Note: the PDK is modified. The flow below ran on IHP SG13G2 with a modified .lib file, in which the cells' delays, pin capacitances and power were randomly rescaled. The results are therefore not those of the original IHP SG13G2. The other PDK files (.lef, .gds, wire RC) are unchanged.

$ cat config.mk
export PLATFORM = ihp-sg13g2
export DESIGN_NAME = seg7_rx_monitor
export DESIGN_NICKNAME = d
export VERILOG_FILES = /design/src/rtl/seg7_pkg.sv /design/src/rtl/seg7_digit_dec.sv /design/src/rtl/seg7_rx_monitor.sv
export SDC_FILE = /design/constraint.sdc
export NUM_CORES = 1
export LEC_CHECK = 0
export ABC_AREA = 1
export CORE_ASPECT_RATIO = 0.75
export CORE_MARGIN = 24
export CORE_UTILIZATION = 64
export DETAILED_ROUTE_END_ITERATION = 7
export DONT_BUFFER_PORTS = 1
export LIB_FILES = /design/modified/sg13g2_stdcell_typ_1p20V_25C.lib
export PLACE_DENSITY = 0.82
export SYNTH_ARGS = -nofsm -noshare
export SYNTH_HDL_FRONTEND = slang
export SYNTH_SLANG_ARGS = --single-unit
$ cat constraint.sdc
create_clock -name clk -period 1.9 [get_ports clk]
set_clock_uncertainty 0.15 [all_clocks]
set_input_delay 0.19 -clock clk [delete_from_list [all_inputs] [get_ports clk]]
set_output_delay 0.19 -clock clk [all_outputs]
set_load 0.01 [all_outputs]
$ cat src/rtl/seg7_pkg.sv
// Shared constants for the seven-segment receive monitor: segment patterns
// (bit0=a .. bit6=g, dp excluded), value limits and the tracker state encoding.
package seg7_pkg;

    localparam logic [6:0] SEG_DIGIT_0 = 7'h3F;
    localparam logic [6:0] SEG_DIGIT_1 = 7'h06;
    localparam logic [6:0] SEG_DIGIT_2 = 7'h5B;
    localparam logic [6:0] SEG_DIGIT_3 = 7'h4F;
    localparam logic [6:0] SEG_DIGIT_4 = 7'h66;
    localparam logic [6:0] SEG_DIGIT_5 = 7'h6D;
    localparam logic [6:0] SEG_DIGIT_6 = 7'h7D;
    localparam logic [6:0] SEG_DIGIT_7 = 7'h07;
    localparam logic [6:0] SEG_DIGIT_8 = 7'h7F;
    localparam logic [6:0] SEG_DIGIT_9 = 7'h6F;
    localparam logic [6:0] SEG_BLANK   = 7'h00;

    localparam logic [9:0] VALUE_MAX   = 10'd999;
    localparam logic [7:0] ERR_CNT_MAX = 8'd255;

    typedef enum logic {
        SYNC  = 1'b0,
        TRACK = 1'b1
    } state_t;

endpackage

$ cat src/rtl/seg7_digit_dec.sv
// Combinational decoder for one seven-segment digit; the decimal point is
// ignored, an all-dark pattern is flagged as blank rather than as a digit.
module seg7_digit_dec
    import seg7_pkg::*;
(
    input  logic [7:0] pattern,
    output logic [3:0] digit,
    output logic       valid,
    output logic       blank
);

    logic unused_dp;
    assign unused_dp = pattern[7];

    always_comb begin
        digit = 4'd0;
        valid = 1'b1;
        blank = 1'b0;
        case (pattern[6:0])
            SEG_DIGIT_0: digit = 4'd0;
            SEG_DIGIT_1: digit = 4'd1;
            SEG_DIGIT_2: digit = 4'd2;
            SEG_DIGIT_3: digit = 4'd3;
            SEG_DIGIT_4: digit = 4'd4;
            SEG_DIGIT_5: digit = 4'd5;
            SEG_DIGIT_6: digit = 4'd6;
            SEG_DIGIT_7: digit = 4'd7;
            SEG_DIGIT_8: digit = 4'd8;
            SEG_DIGIT_9: digit = 4'd9;
            SEG_BLANK: begin
                valid = 1'b0;
                blank = 1'b1;
            end
            default: valid = 1'b0;
        endcase
    end

endmodule

$ cat src/rtl/seg7_rx_monitor.sv
// Watches a three-digit seven-segment display, recovers its binary value and
// flags undecodable patterns, non-incrementing jumps and stalled counts.
module seg7_rx_monitor
    import seg7_pkg::*;
#(
    parameter int unsigned STALL_MAX = 2
)
(
    input  logic       clk,
    input  logic       rst,
    input  logic [7:0] seg0,
    input  logic [7:0] seg1,
    input  logic [7:0] seg2,
    output logic [9:0] value,
    output logic       value_vld,
    output logic       upd,
    output logic       err_code,
    output logic       err_seq,
    output logic       err_stall,
    output logic [7:0] err_cnt
);

    localparam int unsigned       CNT_W       = $clog2(STALL_MAX + 2);
    localparam logic [CNT_W-1:0]  STALL_LIMIT = CNT_W'(STALL_MAX);

    logic [7:0]       seg0_q;
    logic [7:0]       seg1_q;
    logic [7:0]       seg2_q;
    logic             s1_vld;

    logic [3:0]       d0;
    logic [3:0]       d1;
    logic [3:0]       d2;
    logic             d0_valid;
    logic             d1_valid;
    logic             d2_valid;
    logic             d0_blank;
    logic             d1_blank;
    logic             d2_blank;

    logic             code_ok;
    logic [9:0]       candidate;
    logic [9:0]       successor;

    state_t           state;
    state_t           state_nx;
    logic [CNT_W-1:0] stall_cnt;
    logic [CNT_W-1:0] stall_cnt_nx;
    logic [CNT_W-1:0] stall_inc;
    logic [9:0]       value_nx;
    logic             upd_nx;
    logic             err_code_nx;
    logic             err_seq_nx;
    logic             err_stall_nx;
    logic [7:0]       err_cnt_nx;

    // s1_vld keeps the reset-cleared stage-1 contents from being judged as a code error.
    always_ff @(posedge clk or negedge rst) begin
        if (!rst) begin
            seg0_q <= 8'd0;
            seg1_q <= 8'd0;
            seg2_q <= 8'd0;
            s1_vld <= 1'b0;
        end else begin
            seg0_q <= seg0;
            seg1_q <= seg1;
            seg2_q <= seg2;
            s1_vld <= 1'b1;
        end
    end

    seg7_digit_dec u_dec0 (.pattern(seg0_q), .digit(d0), .valid(d0_valid), .blank(d0_blank));
    seg7_digit_dec u_dec1 (.pattern(seg1_q), .digit(d1), .valid(d1_valid), .blank(d1_blank));
    seg7_digit_dec u_dec2 (.pattern(seg2_q), .digit(d2), .valid(d2_valid), .blank(d2_blank));

    // Leading-zero suppression: tens may be dark only when hundreds is dark too.
    assign code_ok   = d0_valid
                     && (d1_valid || (d1_blank && d2_blank))
                     && (d2_valid || d2_blank);
    assign candidate = 10'(d2) * 10'd100 + 10'(d1) * 10'd10 + 10'(d0);
    assign successor = (value == VALUE_MAX) ? 10'd0 : value + 10'd1;
    assign stall_inc = stall_cnt + 1'b1;
    assign value_vld = (state == TRACK);

    always_comb begin
        state_nx     = state;
        value_nx     = value;
        stall_cnt_nx = stall_cnt;
        upd_nx       = 1'b0;
        err_code_nx  = 1'b0;
        err_seq_nx   = 1'b0;
        err_stall_nx = 1'b0;
        if (s1_vld) begin
            if (!code_ok) begin
                err_code_nx = 1'b1;
                state_nx    = SYNC;
            end else begin
                case (state)
                    SYNC: begin
                        value_nx     = candidate;
                        upd_nx       = 1'b1;
                        stall_cnt_nx = '0;
                        state_nx     = TRACK;
                    end
                    TRACK: begin
                        if (candidate == value) begin
                            if (stall_inc > STALL_LIMIT) begin
                                err_stall_nx = 1'b1;
                                stall_cnt_nx = '0;
                            end else begin
                                stall_cnt_nx = stall_inc;
                            end
                        end else begin
                            err_seq_nx   = (candidate != successor);
                            value_nx     = candidate;
                            upd_nx       = 1'b1;
                            stall_cnt_nx = '0;
                        end
                    end
                    default: state_nx = SYNC;
                endcase
            end
        end
        err_cnt_nx = err_cnt;
        if ((err_code_nx || err_seq_nx || err_stall_nx) && (err_cnt != ERR_CNT_MAX)) begin
            err_cnt_nx = err_cnt + 8'd1;
        end
    end

    always_ff @(posedge clk or negedge rst) begin
        if (!rst) begin
            state     <= SYNC;
            stall_cnt <= '0;
            value     <= 10'd0;
            upd       <= 1'b0;
            err_code  <= 1'b0;
            err_seq   <= 1'b0;
            err_stall <= 1'b0;
            err_cnt   <= 8'd0;
        end else begin
            state     <= state_nx;
            stall_cnt <= stall_cnt_nx;
            value     <= value_nx;
            upd       <= upd_nx;
            err_code  <= err_code_nx;
            err_seq   <= err_seq_nx;
            err_stall <= err_stall_nx;
            err_cnt   <= err_cnt_nx;
        end
    end

endmodule

$ cat ihp-sg13g2_excerpts/config.mk
# Some lines of ihp-sg13g2/config.mk
# The design's config.mk overrides what is set with ?=.
export DONT_USE_CELLS += \
sg13g2_lgcp_1 \
sg13g2_sighold \
sg13g2_slgcp_1 \
sg13g2_dfrbp_2
export IO_PLACER_V ?= Metal2
export IO_PLACER_H ?= Metal3
export CORE_MARGIN ?= 17.5
export PLACE_DENSITY ?= 0.65
export MIN_ROUTING_LAYER    ?= Metal2
export MAX_ROUTING_LAYER    ?= Metal5
$ cat ihp-sg13g2_excerpts/tech.lef
# Some lines of ihp-sg13g2/lef/sg13g2_tech.lef
LAYER Metal1
  TYPE ROUTING ;
  DIRECTION HORIZONTAL ;
  PITCH 0.42 ;
  WIDTH 0.16 ;
END Metal1
LAYER Metal2
  TYPE ROUTING ;
  DIRECTION VERTICAL ;
  PITCH 0.48 ;
  WIDTH 0.20 ;
END Metal2
LAYER Metal3
  TYPE ROUTING ;
  DIRECTION HORIZONTAL ;
  PITCH 0.42 ;
  WIDTH 0.20 ;
END Metal3
LAYER Metal4
  TYPE ROUTING ;
  DIRECTION VERTICAL ;
  PITCH 0.48 ;
  WIDTH 0.20 ;
END Metal4
LAYER Metal5
  TYPE ROUTING ;
  DIRECTION HORIZONTAL ;
  PITCH 0.42 ;
  WIDTH 0.20 ;
END Metal5
# Some lines of ihp-sg13g2/lef/sg13g2_stdcell.lef
SITE CoreSite
  CLASS CORE ;
  SIZE 0.48 BY 3.78 ;
END CoreSite
$ cat ihp-sg13g2_excerpts/setRC.tcl
# Some lines of ihp-sg13g2/setRC.tcl
# Resistance in kohm and capacitance in pF, per um of wire. Final timing uses extracted values instead.
set_layer_rc -layer Metal2 -resistance 2.53519E-03 -capacitance 1.69121E-04
set_layer_rc -layer Metal3 -resistance 1.54329E-03 -capacitance 1.82832E-04
set_layer_rc -layer Metal4 -resistance 6.31424E-04 -capacitance 1.66454E-04
set_layer_rc -layer Metal5 -resistance 6.84051E-04 -capacitance 8.57431E-05
set_wire_rc -signal -resistance 2.07259E-03 -capacitance 1.73072E-04
set_wire_rc -clock -resistance 2.48603E-03 -capacitance 1.44812E-04
$ cat ihp-sg13g2_excerpts/modified/cells.lib
/* modified .lib (not the original values) */
/* Excerpt of the modified library that the flow read. Cells: for some kinds of gate, the type with
   the most total area after synthesis. Some cells of the worst setup path after layout are
   included. Delay tables are given for some arcs of that path, cut to the rows and columns near its
   slews and loads. Of an arc's conditions, only those that set its delay on the path are kept.
   Further tables are examples, with their first few index points only. Other cells, attributes and
   tables are omitted. */
/* /design/modified/sg13g2_stdcell_typ_1p20V_25C.lib (modified) */
library (sg13g2_stdcell_typ_1p20V_25C) {
  delay_model : table_lookup;
  capacitive_load_unit (1,pf);
  leakage_power_unit : "1pW";
  time_unit : "1ns";
  voltage_unit : "1V";
  input_threshold_pct_fall : 50;
  input_threshold_pct_rise : 50;
  nom_voltage : 1.2;
  output_threshold_pct_fall : 50;
  output_threshold_pct_rise : 50;
  slew_lower_threshold_pct_fall : 20;
  slew_lower_threshold_pct_rise : 20;
  slew_upper_threshold_pct_fall : 80;
  slew_upper_threshold_pct_rise : 80;
  power_lut_template (POWER_7x7ds1) {
    variable_1 : input_transition_time;
    variable_2 : total_output_net_capacitance;
  }
  lu_table_template (TIMING_DELAY_7x7ds1) {
    variable_1 : input_net_transition;
    variable_2 : total_output_net_capacitance;
  }
  power_lut_template (passive_POWER_7x1ds1) {
    variable_1 : input_transition_time;
  }
  cell (sg13g2_a21oi_1) {
    area : 9.072;
    cell_leakage_power : 65.2519;
    pin (Y) {
      direction : "output";
      function : "!((A1*A2)+B1)";
      max_capacitance : 0.3;
    }
    pin (A1) {
      direction : "input";
      capacitance : 0.00280295;
    }
    pin (A2) {
      direction : "input";
      capacitance : 0.00283603;
    }
    pin (B1) {
      direction : "input";
      capacitance : 0.00267681;
    }
  }
  cell (sg13g2_a21oi_2) {
    area : 14.5152;
    pin (Y) {
      direction : "output";
      function : "!((A1*A2)+B1)";
      max_capacitance : 0.6;
      timing () {
        related_pin : "B1";
        timing_sense : negative_unate;
        timing_type : combinational;
        when : "(A1 * !A2)";
        cell_fall (TIMING_DELAY_7x7ds1) {
          index_1 ("0.0186, 0.0966");
          index_2 ("0.001, 0.0468");
          values ( \
            "0.013828, 0.0509978", \
            "0.0272291, 0.0827917" \
          );
        }
      }
    }
    pin (A1) {
      direction : "input";
      capacitance : 0.00540613;
    }
    pin (A2) {
      direction : "input";
      capacitance : 0.00565466;
    }
    pin (B1) {
      direction : "input";
      capacitance : 0.0052453;
    }
  }
  cell (sg13g2_and3_1) {
    area : 12.7008;
    cell_leakage_power : 68.9311;
    pin (X) {
      direction : "output";
      function : "(A*B*C)";
      max_capacitance : 0.3;
      timing () {
        related_pin : "A";
        timing_sense : positive_unate;
        timing_type : combinational;
        cell_rise (TIMING_DELAY_7x7ds1) {
          index_1 ("0.0186, 0.0966");
          index_2 ("0.001, 0.0234");
          values ( \
            "0.0809104, 0.148957", \
            "0.10953, 0.178036" \
          );
        }
      }
    }
    pin (A) {
      direction : "input";
      capacitance : 0.00172429;
    }
    pin (B) {
      direction : "input";
      capacitance : 0.0017098;
    }
    pin (C) {
      direction : "input";
      capacitance : 0.00171529;
    }
  }
  cell (sg13g2_buf_1) {
    area : 7.2576;
    pin (X) {
      direction : "output";
      function : "A";
      max_capacitance : 0.3;
      timing () {
        related_pin : "A";
        timing_sense : positive_unate;
        timing_type : combinational;
        cell_rise (TIMING_DELAY_7x7ds1) {
          index_1 ("0.0186, 0.0966");
          index_2 ("0.001, 0.0234");
          values ( \
            "0.0477129, 0.110702", \
            "0.0796553, 0.143259" \
          );
        }
      }
    }
    pin (A) {
      direction : "input";
      capacitance : 0.0014712;
    }
  }
  cell (sg13g2_buf_8) {
    area : 23.5872;
    cell_leakage_power : 290.93;
    pin (X) {
      direction : "output";
      function : "A";
      max_capacitance : 2.4;
    }
    pin (A) {
      direction : "input";
      capacitance : 0.00556776;
    }
  }
  cell (sg13g2_dfrbpq_1) {
    area : 48.9888;
    cell_leakage_power : 250.153;
    pin (Q) {
      direction : "output";
      function : "IQ";
      max_capacitance : 0.3;
      timing () {
        related_pin : "CLK";
        timing_sense : non_unate;
        timing_type : rising_edge;
        cell_fall (TIMING_DELAY_7x7ds1) {
          index_1 ("0.0186, 0.0966, 0.174");
          index_2 ("0.001, 0.0234, 0.039");
          values ( \
            "0.171256, 0.232121, 0.270541", \
            "0.213002, 0.274007, 0.312579", \
            "0.241066, 0.302039, 0.340569" \
          );
        }
      }
    }
    pin (CLK) {
      direction : "input";
      capacitance : 0.00216035;
      internal_power () {
        rise_power (passive_POWER_7x1ds1) {
          index_1 ("0.0186, 0.0966");
          values ( \
            "0.0190005, 0.0183361" \
          );
        }
      }
    }
    pin (D) {
      direction : "input";
      capacitance : 0.0011073;
    }
    pin (RESET_B) {
      direction : "input";
      capacitance : 0.00396759;
    }
    ff (IQ,IQN) {
      clear : "RESET_B'";
      clocked_on : "CLK";
      next_state : "D";
    }
  }
  cell (sg13g2_inv_1) {
    area : 5.4432;
    cell_leakage_power : 28.3514;
    pin (Y) {
      direction : "output";
      function : "!(A)";
      max_capacitance : 0.3;
      internal_power () {
        related_pin : "A";
        rise_power (POWER_7x7ds1) {
          index_1 ("0.0186, 0.0966, 0.174");
          index_2 ("0.001, 0.0234");
          values ( \
            "0.00183723, 0.00236256", \
            "0.00183668, 0.00207013", \
            "0.00205869, 0.00200273" \
          );
        }
      }
    }
    pin (A) {
      direction : "input";
      capacitance : 0.00215059;
    }
  }
  cell (sg13g2_inv_2) {
    area : 7.2576;
    pin (Y) {
      direction : "output";
      function : "!(A)";
      max_capacitance : 0.6;
      timing () {
        related_pin : "A";
        timing_sense : negative_unate;
        timing_type : combinational;
        cell_fall (TIMING_DELAY_7x7ds1) {
          index_1 ("0.0186, 0.0966, 0.174");
          index_2 ("0.001, 0.0468, 0.078");
          values ( \
            "0.0153995, 0.0637835, 0.0944788", \
            "0.0304541, 0.104352, 0.137986", \
            "0.0382364, 0.134559, 0.174095" \
          );
        }
      }
    }
    pin (A) {
      direction : "input";
      capacitance : 0.00425616;
    }
  }
  cell (sg13g2_nand2_1) {
    area : 7.2576;
    cell_leakage_power : 49.5598;
    pin (Y) {
      direction : "output";
      function : "!(A*B)";
      max_capacitance : 0.3;
    }
    pin (A) {
      direction : "input";
      capacitance : 0.00204901;
    }
    pin (B) {
      direction : "input";
      capacitance : 0.00211447;
    }
  }
  cell (sg13g2_nand2_2) {
    area : 10.8864;
    pin (Y) {
      direction : "output";
      function : "!(A*B)";
      max_capacitance : 0.6;
      timing () {
        related_pin : "B";
        timing_sense : negative_unate;
        timing_type : combinational;
        cell_fall (TIMING_DELAY_7x7ds1) {
          index_1 ("0.0186, 0.0966");
          index_2 ("0.001, 0.0468");
          values ( \
            "0.0389062, 0.154495", \
            "0.0665324, 0.197377" \
          );
        }
      }
    }
    pin (A) {
      direction : "input";
      capacitance : 0.00397005;
    }
    pin (B) {
      direction : "input";
      capacitance : 0.00405632;
    }
  }
  cell (sg13g2_nor2_1) {
    area : 7.2576;
    cell_leakage_power : 64.6803;
    pin (Y) {
      direction : "output";
      function : "!(A+B)";
      max_capacitance : 0.3;
      internal_power () {
        related_pin : "B";
        rise_power (POWER_7x7ds1) {
          index_1 ("0.0186, 0.0966, 0.174");
          index_2 ("0.001, 0.0234, 0.039");
          values ( \
            "0.0023832, 0.00282896, 0.00283163", \
            "0.0022942, 0.00255872, 0.00259661", \
            "0.00245861, 0.00253512, 0.00255543" \
          );
        }
      }
    }
    pin (A) {
      direction : "input";
      capacitance : 0.00279743;
    }
    pin (B) {
      direction : "input";
      capacitance : 0.00268554;
    }
  }
  cell (sg13g2_nor2_2) {
    area : 10.8864;
    pin (Y) {
      direction : "output";
      function : "!(A+B)";
      max_capacitance : 0.3;
      timing () {
        related_pin : "B";
        timing_sense : negative_unate;
        timing_type : combinational;
        cell_rise (TIMING_DELAY_7x7ds1) {
          index_1 ("0.0186, 0.0966, 0.174");
          index_2 ("0.001, 0.0234");
          values ( \
            "0.0205002, 0.0655494", \
            "0.034046, 0.0879397", \
            "0.0410164, 0.106665" \
          );
        }
      }
    }
    pin (A) {
      direction : "input";
      capacitance : 0.00533905;
    }
    pin (B) {
      direction : "input";
      capacitance : 0.00515597;
    }
  }
  cell (sg13g2_o21ai_1) {
    area : 9.072;
    cell_leakage_power : 63.32;
    pin (Y) {
      direction : "output";
      function : "!((A1+A2)*B1)";
      max_capacitance : 0.3;
      timing () {
        related_pin : "A1";
        timing_sense : negative_unate;
        timing_type : combinational;
        cell_rise (TIMING_DELAY_7x7ds1) {
          index_1 ("0.0186, 0.0966");
          index_2 ("0.001, 0.0234, 0.039");
          values ( \
            "0.0828835, 0.277297, 0.41042", \
            "0.118232, 0.31748, 0.450953" \
          );
        }
      }
    }
    pin (A1) {
      direction : "input";
      capacitance : 0.00286582;
    }
    pin (A2) {
      direction : "input";
      capacitance : 0.00283951;
    }
    pin (B1) {
      direction : "input";
      capacitance : 0.00272819;
    }
  }
  cell (sg13g2_or4_1) {
    area : 14.5152;
    cell_leakage_power : 78.1887;
    pin (X) {
      direction : "output";
      function : "(A+B+C+D)";
      max_capacitance : 0.3;
      timing () {
        related_pin : "A";
        timing_sense : positive_unate;
        timing_type : combinational;
        cell_rise (TIMING_DELAY_7x7ds1) {
          index_1 ("0.0186, 0.0966, 0.174");
          index_2 ("0.001, 0.0234, 0.039");
          values ( \
            "0.0641725, 0.130331, 0.172307", \
            "0.105098, 0.171112, 0.213102", \
            "0.133379, 0.200566, 0.242403" \
          );
        }
      }
    }
    pin (A) {
      direction : "input";
      capacitance : 0.00245846;
    }
    pin (B) {
      direction : "input";
      capacitance : 0.00237229;
    }
    pin (C) {
      direction : "input";
      capacitance : 0.00234117;
    }
    pin (D) {
      direction : "input";
      capacitance : 0.00226318;
    }
  }
  cell (sg13g2_tiehi) {
    area : 7.2576;
    cell_leakage_power : 49.3562;
    pin (L_HI) {
      direction : "output";
      function : "1";
    }
  }
  cell (sg13g2_xnor2_1) {
    area : 14.5152;
    cell_leakage_power : 79.8545;
    pin (Y) {
      direction : "output";
      function : "!(A^B)";
      max_capacitance : 0.3;
    }
    pin (A) {
      direction : "input";
      capacitance : 0.00404769;
    }
    pin (B) {
      direction : "input";
      capacitance : 0.00366358;
    }
  }
  cell (sg13g2_xor2_1) {
    area : 14.5152;
    pin (X) {
      direction : "output";
      function : "(A^B)";
      max_capacitance : 0.3;
      timing () {
        related_pin : "B";
        timing_sense : non_unate;
        timing_type : combinational;
        cell_fall (TIMING_DELAY_7x7ds1) {
          index_1 ("0.0186, 0.0966");
          index_2 ("0.001, 0.0234");
          values ( \
            "0.0386535, 0.132809", \
            "0.0677285, 0.174369" \
          );
        }
      }
    }
    pin (A) {
      direction : "input";
      capacitance : 0.00413659;
    }
    pin (B) {
      direction : "input";
      capacitance : 0.00369764;
    }
  }
}
# results with the modified .lib
# Word-level counts from Yosys, hierarchy flattened
# Index checks and enable logic that the tools add are counted.
# word_totals
regBits	47
inputBits	26
# classes
mul	2
reduce_logical	15
magnitude_cmp	1
n_addsub	5
bitwise	1
n_eq_ne	35
mux	30
# op_table
cell	n
7-bit == test (second input constant)	21
4-bit one-hot mux with 9 select lines	3
7-bit by 3-bit == test with 1-bit output (second input constant)	6
10-bit OR reduction	3
7-bit by 6-bit == test with 1-bit output (second input constant)	3
1-bit 2-to-1 mux	20
10-bit 2-to-1 mux	2
10-bit one-hot mux with 2 select lines	1
7-bit zero test	2
10-bit by 1-bit adder with 10-bit output (second input constant)	1
10-bit by 4-bit adder with 10-bit output	1
10-bit by 8-bit adder with 10-bit output	1
10-bit == test	1
10-bit == test (second input constant)	1
10-bit inequality test	1
8-bit by 1-bit adder with 8-bit output (second input constant)	1
4-bit by 5-bit multiplier with 8-bit output (second input constant)	1
8-bit inequality test (second input constant)	1
4-bit by 3-bit multiplier with 7-bit output (second input constant)	1
1-bit logical AND	4
1-bit logical OR	4
2-bit 2-to-1 mux	2
2-bit one-hot mux with 2 select lines	1
3-bit AND reduction	1
6 further kinds	6

# Logic depth before layout (Yosys ltp)
# logic_depth
ltp_word	13
ltp_mapped	34

# Hierarchy
# A second synthesis with hierarchy kept.
# hier_totals
hier_cells	550
hier_area_um2	6693.2
# by_module_without_submodules
mod	area_per_inst_um2	n_inst	seq_area_each_um2	cells_per_inst
seg7_rx_monitor	5376.0	1	2449.4	397
seg7_digit_dec	439.1	3	0.0	51

# Least setup slack after synthesis
# No wires, ideal clock.
# synth_timing
path_kind	register to register
from	register seg1_q[6]
to	register err_cnt[5]
n_path_buf	1
slack_ns	0.168
setup_ns	0.125
arrival_ns	1.456
stages_incl_launch_ff	26
cell_sequence	dfrbpq_1 -> buf_8 -> nand3_1 -> nor2_2 -> nor2_2 -> nand2_2 -> inv_1 -> nor2_2 -> inv_2 -> nor3_2 -> a21oi_2 -> xnor2_1 -> inv_2 -> nor2_2 -> nor2_2 -> nand2_1 -> nor2_1 -> nor2b_1 -> nand2_1 -> nor3_2 -> nor3_1 -> nor3_2 -> nor2b_2 -> nor2b_1 -> nor2_1 -> inv_1
# synth_between
elab_chain_len	13
# synth_rtl
element	line	text
start, declared	seg7_rx_monitor.sv:27	logic [7:0] seg1_q;
start signal, assigned	seg7_rx_monitor.sv:66	seg1_q <= seg1;
7-bit == test or 7-bit by 3-bit == test with 1-bit output (tied branches)	seg7_digit_dec.sv:19	case (pattern[6:0])
4-bit one-hot mux with 9 select lines	seg7_digit_dec.sv:19	
4-bit by 3-bit multiplier with 7-bit output	seg7_rx_monitor.sv:80	assign candidate = 10'(d2) * 10'd100 + 10'(d1) * 10'd10 + 10'(d0);
10-bit by 8-bit adder with 10-bit output	seg7_rx_monitor.sv:80	
10-bit by 4-bit adder with 10-bit output	seg7_rx_monitor.sv:80	
10-bit inequality test or 10-bit == test (tied branches)	seg7_rx_monitor.sv:114, seg7_rx_monitor.sv:106	
1-bit 2-to-1 mux	seg7_rx_monitor.sv:106	if (candidate == value) begin
1-bit 2-to-1 mux	seg7_rx_monitor.sv:98	case (state)
1-bit 2-to-1 mux (*)	seg7_rx_monitor.sv:94	if (!code_ok) begin
1-bit 2-to-1 mux (*)	seg7_rx_monitor.sv:93	if (s1_vld) begin
via err_seq_nx	seg7_rx_monitor.sv:53	logic err_seq_nx;
1-bit logical OR (*) (2 in a row)	seg7_rx_monitor.sv:125	if ((err_code_nx || err_seq_nx || err_stall_nx) && (err_cnt != ERR_CNT_MAX)) begin
1-bit logical AND (*)	seg7_rx_monitor.sv:125	
end signal, assigned	seg7_rx_monitor.sv:148	err_cnt <= err_cnt_nx;
end, declared	seg7_rx_monitor.sv:20	output logic [7:0] err_cnt
# Mark *: on every way through the listed nets, which the timed path passes. The rest lies on a longest branch.
# A chain may end at the register's enable or synchronous reset.

# Worst setup path after layout
# layout_timing
from	register seg1_q[1]
to	register value[5]
# layout_between
elab_chain_len	8
# layout_rtl
element	line	text
7-bit == test or 7-bit by 3-bit == test with 1-bit output (tied branches)	seg7_digit_dec.sv:19	
4-bit one-hot mux with 9 select lines	seg7_digit_dec.sv:19	
4-bit by 3-bit multiplier with 7-bit output	seg7_rx_monitor.sv:80	
10-bit by 8-bit adder with 10-bit output	seg7_rx_monitor.sv:80	
10-bit by 4-bit adder with 10-bit output	seg7_rx_monitor.sv:80	
10-bit == test	seg7_rx_monitor.sv:106	
2-bit inequality test (no line)	-	
3-bit AND reduction (no line)	-	
end signal, assigned	seg7_rx_monitor.sv:143	value <= value_nx;
end, declared	seg7_rx_monitor.sv:14	output logic [9:0] value,
# Parallel ways exist; a longest one is shown, timed or not. The select of a mux whose other input is x is not followed.

# The excerpt's cells in the synthesized netlist
# synth_cells_by_type
cell	n	area_um2
dfrbpq_1	47	2302.5
nor2_1	134	972.5
inv_1	76	413.7
nor2_2	25	272.2
a21oi_1	25	226.8
nand2_1	28	203.2
buf_8	5	117.9
inv_2	12	87.1
nand2_2	8	87.1
xnor2_1	6	87.1
a21oi_2	3	43.5
or4_1	1	14.5
xor2_1	1	14.5
and3_1	1	12.7
o21ai_1	1	9.1
buf_1	1	7.3
tiehi	1	7.3
types not in the excerpt (13)	128	1306.3
all cells	503	6185.2

# Cell delays on the worst setup path of the routed design
# With extracted wires. A load is pins plus wire; the timer also models wire resistance, so a delay can differ from the table's value at that load.
# layout_path_start
path_kind	register to register
launch_clk_at_ns	0.2046
# layout_path_arcs
cell	arc	edges	input_wire_delay_ns	in_slew_ns	load_pF	cell_delay_ns
dfrbpq_1	CLK to Q	rise to fall	0.0000	0.0480	0.0107	0.2134
buf_2	A to X	fall to fall	0.0001	0.0461	0.0090	0.0812
nor2_2	B to Y	fall to rise	0.0002	0.0262	0.0100	0.0402
nand2_2	B to Y	rise to fall	0.0002	0.0382	0.0123	0.0753
buf_2	A to X	fall to fall	0.0001	0.0593	0.0086	0.0866
nor2_2	B to Y	fall to rise	0.0001	0.0261	0.0102	0.0406
buf_1	A to X	rise to rise	0.0001	0.0392	0.0028	0.0613
buf_1	A to X	rise to rise	0.0000	0.0215	0.0202	0.1027
nor2_2	A to Y	rise to fall	0.0003	0.0858	0.0181	0.0503
nor2_2	B to Y	fall to rise	0.0003	0.0336	0.0065	0.0345
nor2_2	A to Y	rise to fall	0.0000	0.0302	0.0088	0.0249
nor2_2	A to Y	fall to rise	0.0001	0.0222	0.0143	0.0530
[... 4 more ...]	-	-	-	-	-	-
xor2_1	B to X	rise to fall	0.0002	0.0908	0.0098	0.1068
nor2_1	B to Y	fall to rise	0.0002	0.0847	0.0046	0.0511
nor2b_1	B_N to Y	rise to rise	0.0000	0.0436	0.0064	0.0754
nand2_2	A to Y	rise to fall	0.0001	0.0495	0.0090	0.0637
nor3_2	A to Y	fall to rise	0.0001	0.0494	0.0162	0.0976
inv_2	A to Y	rise to fall	0.0002	0.0873	0.0079	0.0394
buf_1	A to X	fall to fall	0.0000	0.0259	0.0062	0.0658
nor2_2	B to Y	fall to rise	0.0001	0.0275	0.0116	0.0439
nor2_2	B to Y	rise to fall	0.0001	0.0440	0.0433	0.0552
buf_8	A to X	fall to fall	0.0012	0.0607	0.0241	0.0876
nor2_2	B to Y	fall to rise	0.0001	0.0245	0.0082	0.0361
a21oi_2	B1 to Y	rise to fall	0.0001	0.0384	0.0049	0.0208
# layout_path_end
arrival_ns	2.0584
required_time_ns	1.8328
slack_ns	-0.2256

# results with the modified .lib
==> results.cfg <==
[logic_synthesis]
synth_seq_area_share = 0.3723
postSynthRegisterBits = 47
cells_after_synth = 503
synth_top_flop_cell = sg13g2_dfrbpq_1
synthesis.nets = 529
netlist-cell-type-count = 30
syn-mean-instance-area_um2 = 12.30
synthesis.yosys.warnings = 1
synthesis.area_um2 = 6185

[power]
power.internal_mw = 2.922
clock_power_share = 0.127
totalPowerFinal_mw = 3.366
p_comb_frac = 0.118
switching_share = 0.1319
seq_power_share = 0.755
cellPowerDensity_nw_per_um2 = 417.3
vdd_drop_max_mv = 7.866
p_sw_mw = 0.4438
static-leakage-power_nw = 82.40

[cts]
cts.clk_slew.worst_paths_ns = 0.05
clock-sinks = 47
h_tree_depth = 3
cts_tree = built
maximum_root_to_sink_buffer_count = 2
insertion_delay_ns = 0.21
cts_made_buffers = 9
root_buffer = sg13g2_buf_4

[placement]
worst_case_setup_slack_after_placement_ns = -0.1451
io_buffer_count = 0
post-dp-hpwl_um = 9043
globalplace.congestion = 0.4878

[route]
wire_per_inst_um = 22.82
postRouteAntennaNets = 0
postRouteWirelength_um = 15060
drcViolationCount = 0
dr_wl_metal3_um = 5926
detail_route.first_pass.iterations = 5
route.layer.metal2.wl_um = 7779
vias = 3834
metal4_length_um = 1357
drtIter0Drc = 311
avgViaCountPerCell = 5.809

[final_layout]
num_antenna_cells = 0
finish.net_count = 687
drive_gt1_frac = 0.3288
layout-area-overhead-vs-synth_pct = 30.39

[critical_path]
buffering_stage_count_on_the_worst_path_with_inverters_included = 9
worst_ep_arrival_time_ns = 2.06
setup.worst_path.end_class = flip-flop
worst_path_dominant_cell_family = simple AND/OR/NAND/NOR gates
timing.critical_path.from_type = flip-flop
critPathMaxFanout = 6
cp_slowest_stage_delay_ns = 0.21
reg2reg_slack_ns = -0.23
critical_path_required_ns = 1.83
path_class = flip-flop to flip-flop
critical_path.most_common_cell = sg13g2_nor2_2
crit_path_top_delay_cell = sg13g2_dfrbpq_1

[global_route]
global_route.usage.total = 0.08123
antenna_found_initial = 0
grt_max_degree = 48
global_route.overflow_total = 0
vias_in_the_first_global_route = 3466
grt_pass1_wl_um = 20720

[floorplan]
die-area_um2 = 21500
die_h_um = 133.1
die_w_um = 161.5
placement_rows = 21
nWellTaps = 0
initial_core_utilization = 0.6879
top_level_ports = 49
core_um2 = 8992

[timing]
rsz_0062_raised_after_global_routing = true
setup-violations-final = 22
final.min_clock_period_ns = 2.126
number_of_max_fanout_violations_in_the_final_report = 0
hold_viol_final = 0
timing.slew.headroom = 0.9090
final_max_slew_viol_count = 0
timing.fmax_mhz = 470.4
worst_margin_slew_ns = 0.2282
final.period_utilization = 1.119
fin_tns_setup_ns = -4.378
final_critical_path_setup_slack_ns = -0.2256

[outcome]
failed_checks = negative setup slack
outcome = finished, violations left

[flow_run]
max_cap_check_violation_count = 0

[hold_path]
timing.hold.worst.class = flip-flop to flip-flop
==> final cells by class <==
type	instances	area, µm²
repair buffers	155	1412
flip-flops and latches	47	2326
multi-input cells	358	3645
fillers	250	927.2
inverters	89	538.9
tie cells	1	7.258
clock inverters	1	5.443
clock buffers	9	130.6
==> per-stage QoR <==
stage	hold WS [ns]	std cells	instance area (µm²)	utilization
after floorplan	0.07578	503	6185	-
after global placement	0.07598	591	6737	0.7492
after detailed placement	0.07599	591	6737	0.7492
after CTS	0.1630	629	7512	0.8354
after global routing	0.1812	660	8065	0.8969
final	0.1647	660	8065	0.8969
==> cells in the mapped netlist (2+ instances only) <==
cell	instances	area [µm²]
sg13g2_nor2b_1	28	254.0
sg13g2_buf_4	2	29.03
sg13g2_a21oi_2	3	43.55
sg13g2_inv_1	76	413.7
sg13g2_a21oi_1	25	226.8
sg13g2_a22oi_1	2	21.70
sg13g2_nor2b_2	17	215.9
sg13g2_nand2_1	28	203.2
sg13g2_nor3_1	50	453.6
sg13g2_nor3_2	6	97.98
sg13g2_nand2_2	8	87.09
sg13g2_inv_2	12	87.09
sg13g2_nor4_1	6	65.32
sg13g2_nand3_1	10	90.72
sg13g2_xnor2_1	6	87.09
sg13g2_nand4_1	3	32.66
sg13g2_nor2_2	25	272.2
sg13g2_dfrbpq_1	47	2302
sg13g2_nor2_1	134	972.5
sg13g2_buf_8	5	117.9
==> flip-flops by register name, indices dropped and copies added, names as in the netlist, 2 cells and up <==
name and cells:
seg0_q 7, seg2_q 7, value 10, stall_cnt 2, err_cnt 8, seg1_q 7
==> metal layers <==
layer	track usage	vias up	share of wire
Metal1	-	1903	-
Metal2	0.2014	1702	0.52
Metal3	0.1291	229	0.39
Metal4	0.003166	0	0.090
Metal5	0	-	0
==> cell families after synthesis <==
| family | after synthesis | share of synthesized area |
|---|---|---|
| buffers and inverters | 97 | 0.1077 |
| AO/OA/AOI/OAI | 31 | 0.04868 |
| AND/OR/NAND/NOR | 320 | 0.4538 |
| XOR/XNOR | 7 | 0.01643 |
| other | 1 | 0.001173 |
| flip-flops | 47 | 0.3723 |
==> power groups by stage <==
stage	registers [mW]	clock network (mW)	logic, mW
CTS	2.54	0.427	0.326
detailed placement	2.56	0	0.264
finish	2.54	0.428	0.397
global route	2.55	0.472	0.432
global placement	2.56	0	0.250
floorplan	2.54	0	0.212
==> worst reg2reg max path, stage by stage (launching register included) <==
cell             delay (ns)
sg13g2_dfrbpq_1        0.21
sg13g2_buf_2           0.08
sg13g2_nor2_2          0.04
sg13g2_nand2_2         0.08
sg13g2_buf_2           0.09
sg13g2_nor2_2          0.04
sg13g2_buf_1           0.06
sg13g2_buf_1           0.10
sg13g2_nor2_2          0.05
sg13g2_nor2_2          0.03
sg13g2_nor2_2          0.02
sg13g2_nor2_2          0.05
sg13g2_buf_1           0.07
sg13g2_buf_1           0.07
sg13g2_nor3_2          0.03
sg13g2_nor2_1          0.08
sg13g2_xor2_1          0.11
sg13g2_nor2_1          0.05
sg13g2_nor2b_1         0.08
sg13g2_nand2_2         0.06
sg13g2_nor3_2          0.10
sg13g2_inv_2           0.04
sg13g2_buf_1           0.07
sg13g2_nor2_2          0.04
sg13g2_nor2_2          0.06
sg13g2_buf_8           0.09
sg13g2_nor2_2          0.04
sg13g2_a21oi_2         0.02
==> timing repair <==
item                                    in CTS  in global routing
hold buffers                                22                  0
pin swaps                                   22                 37
endpoints found under the hold margin       68                  0
setup buffers                                7                 22
endpoints found under the setup margin      22                 23
resized for setup                           52                 84
==> final timing paths <==
kind / start / endpoint / cells after the start
worst max-delay path: seg1_q[1]$_DFF_PN0_ / value[5]$_DFFE_PN0P_ / 27
worst min-delay path: stall_cnt[0]$_DFFE_PN0P_ / stall_cnt[0]$_DFFE_PN0P_ / 2
worst max register to register: seg1_q[1]$_DFF_PN0_ / value[5]$_DFFE_PN0P_ / 27
worst min register to register: stall_cnt[0]$_DFFE_PN0P_ / stall_cnt[0]$_DFFE_PN0P_ / 2
max in group asynchronous: rst / stall_cnt[1]$_DFFE_PN0P_ / 5
min in group asynchronous: rst / value[8]$_DFFE_PN0P_ / 2
==> layout by cell type (no fill, tap or decap) <==
cell type	synthesis	layout
sg13g2_inv_2	12	21
sg13g2_nand2_2	8	20
sg13g2_nor3_1	50	35
sg13g2_o21ai_1	1	1
sg13g2_inv_4	1	3
sg13g2_nor2b_1	28	22
sg13g2_nor4_1	6	4
sg13g2_dlygate4sd3_1	0	22
sg13g2_and3_1	1	1
sg13g2_xor2_1	1	1
sg13g2_buf_4	2	9
sg13g2_dfrbpq_1	47	34
sg13g2_nor3_2	6	21
sg13g2_xnor2_1	6	6
sg13g2_a22oi_1	2	2
sg13g2_nand3b_1	1	1
sg13g2_a21oi_1	25	15
sg13g2_buf_8	5	4
sg13g2_inv_1	76	66
sg13g2_nand3_1	10	10
sg13g2_nand2b_1	1	1
sg13g2_nor2_1	134	83
sg13g2_or3_1	1	1
sg13g2_nor4_2	0	2
sg13g2_buf_1	1	117
sg13g2_nand2_1	28	16
sg13g2_buf_2	0	12
sg13g2_dfrbpq_2	0	13
sg13g2_tiehi	1	1
sg13g2_nand4_1	3	3
sg13g2_a21oi_2	3	13
sg13g2_nor2b_2	17	23
sg13g2_nor2_2	25	76
sg13g2_or4_1	1	1
No activity file was read; power rests on OpenSTA's default activity.
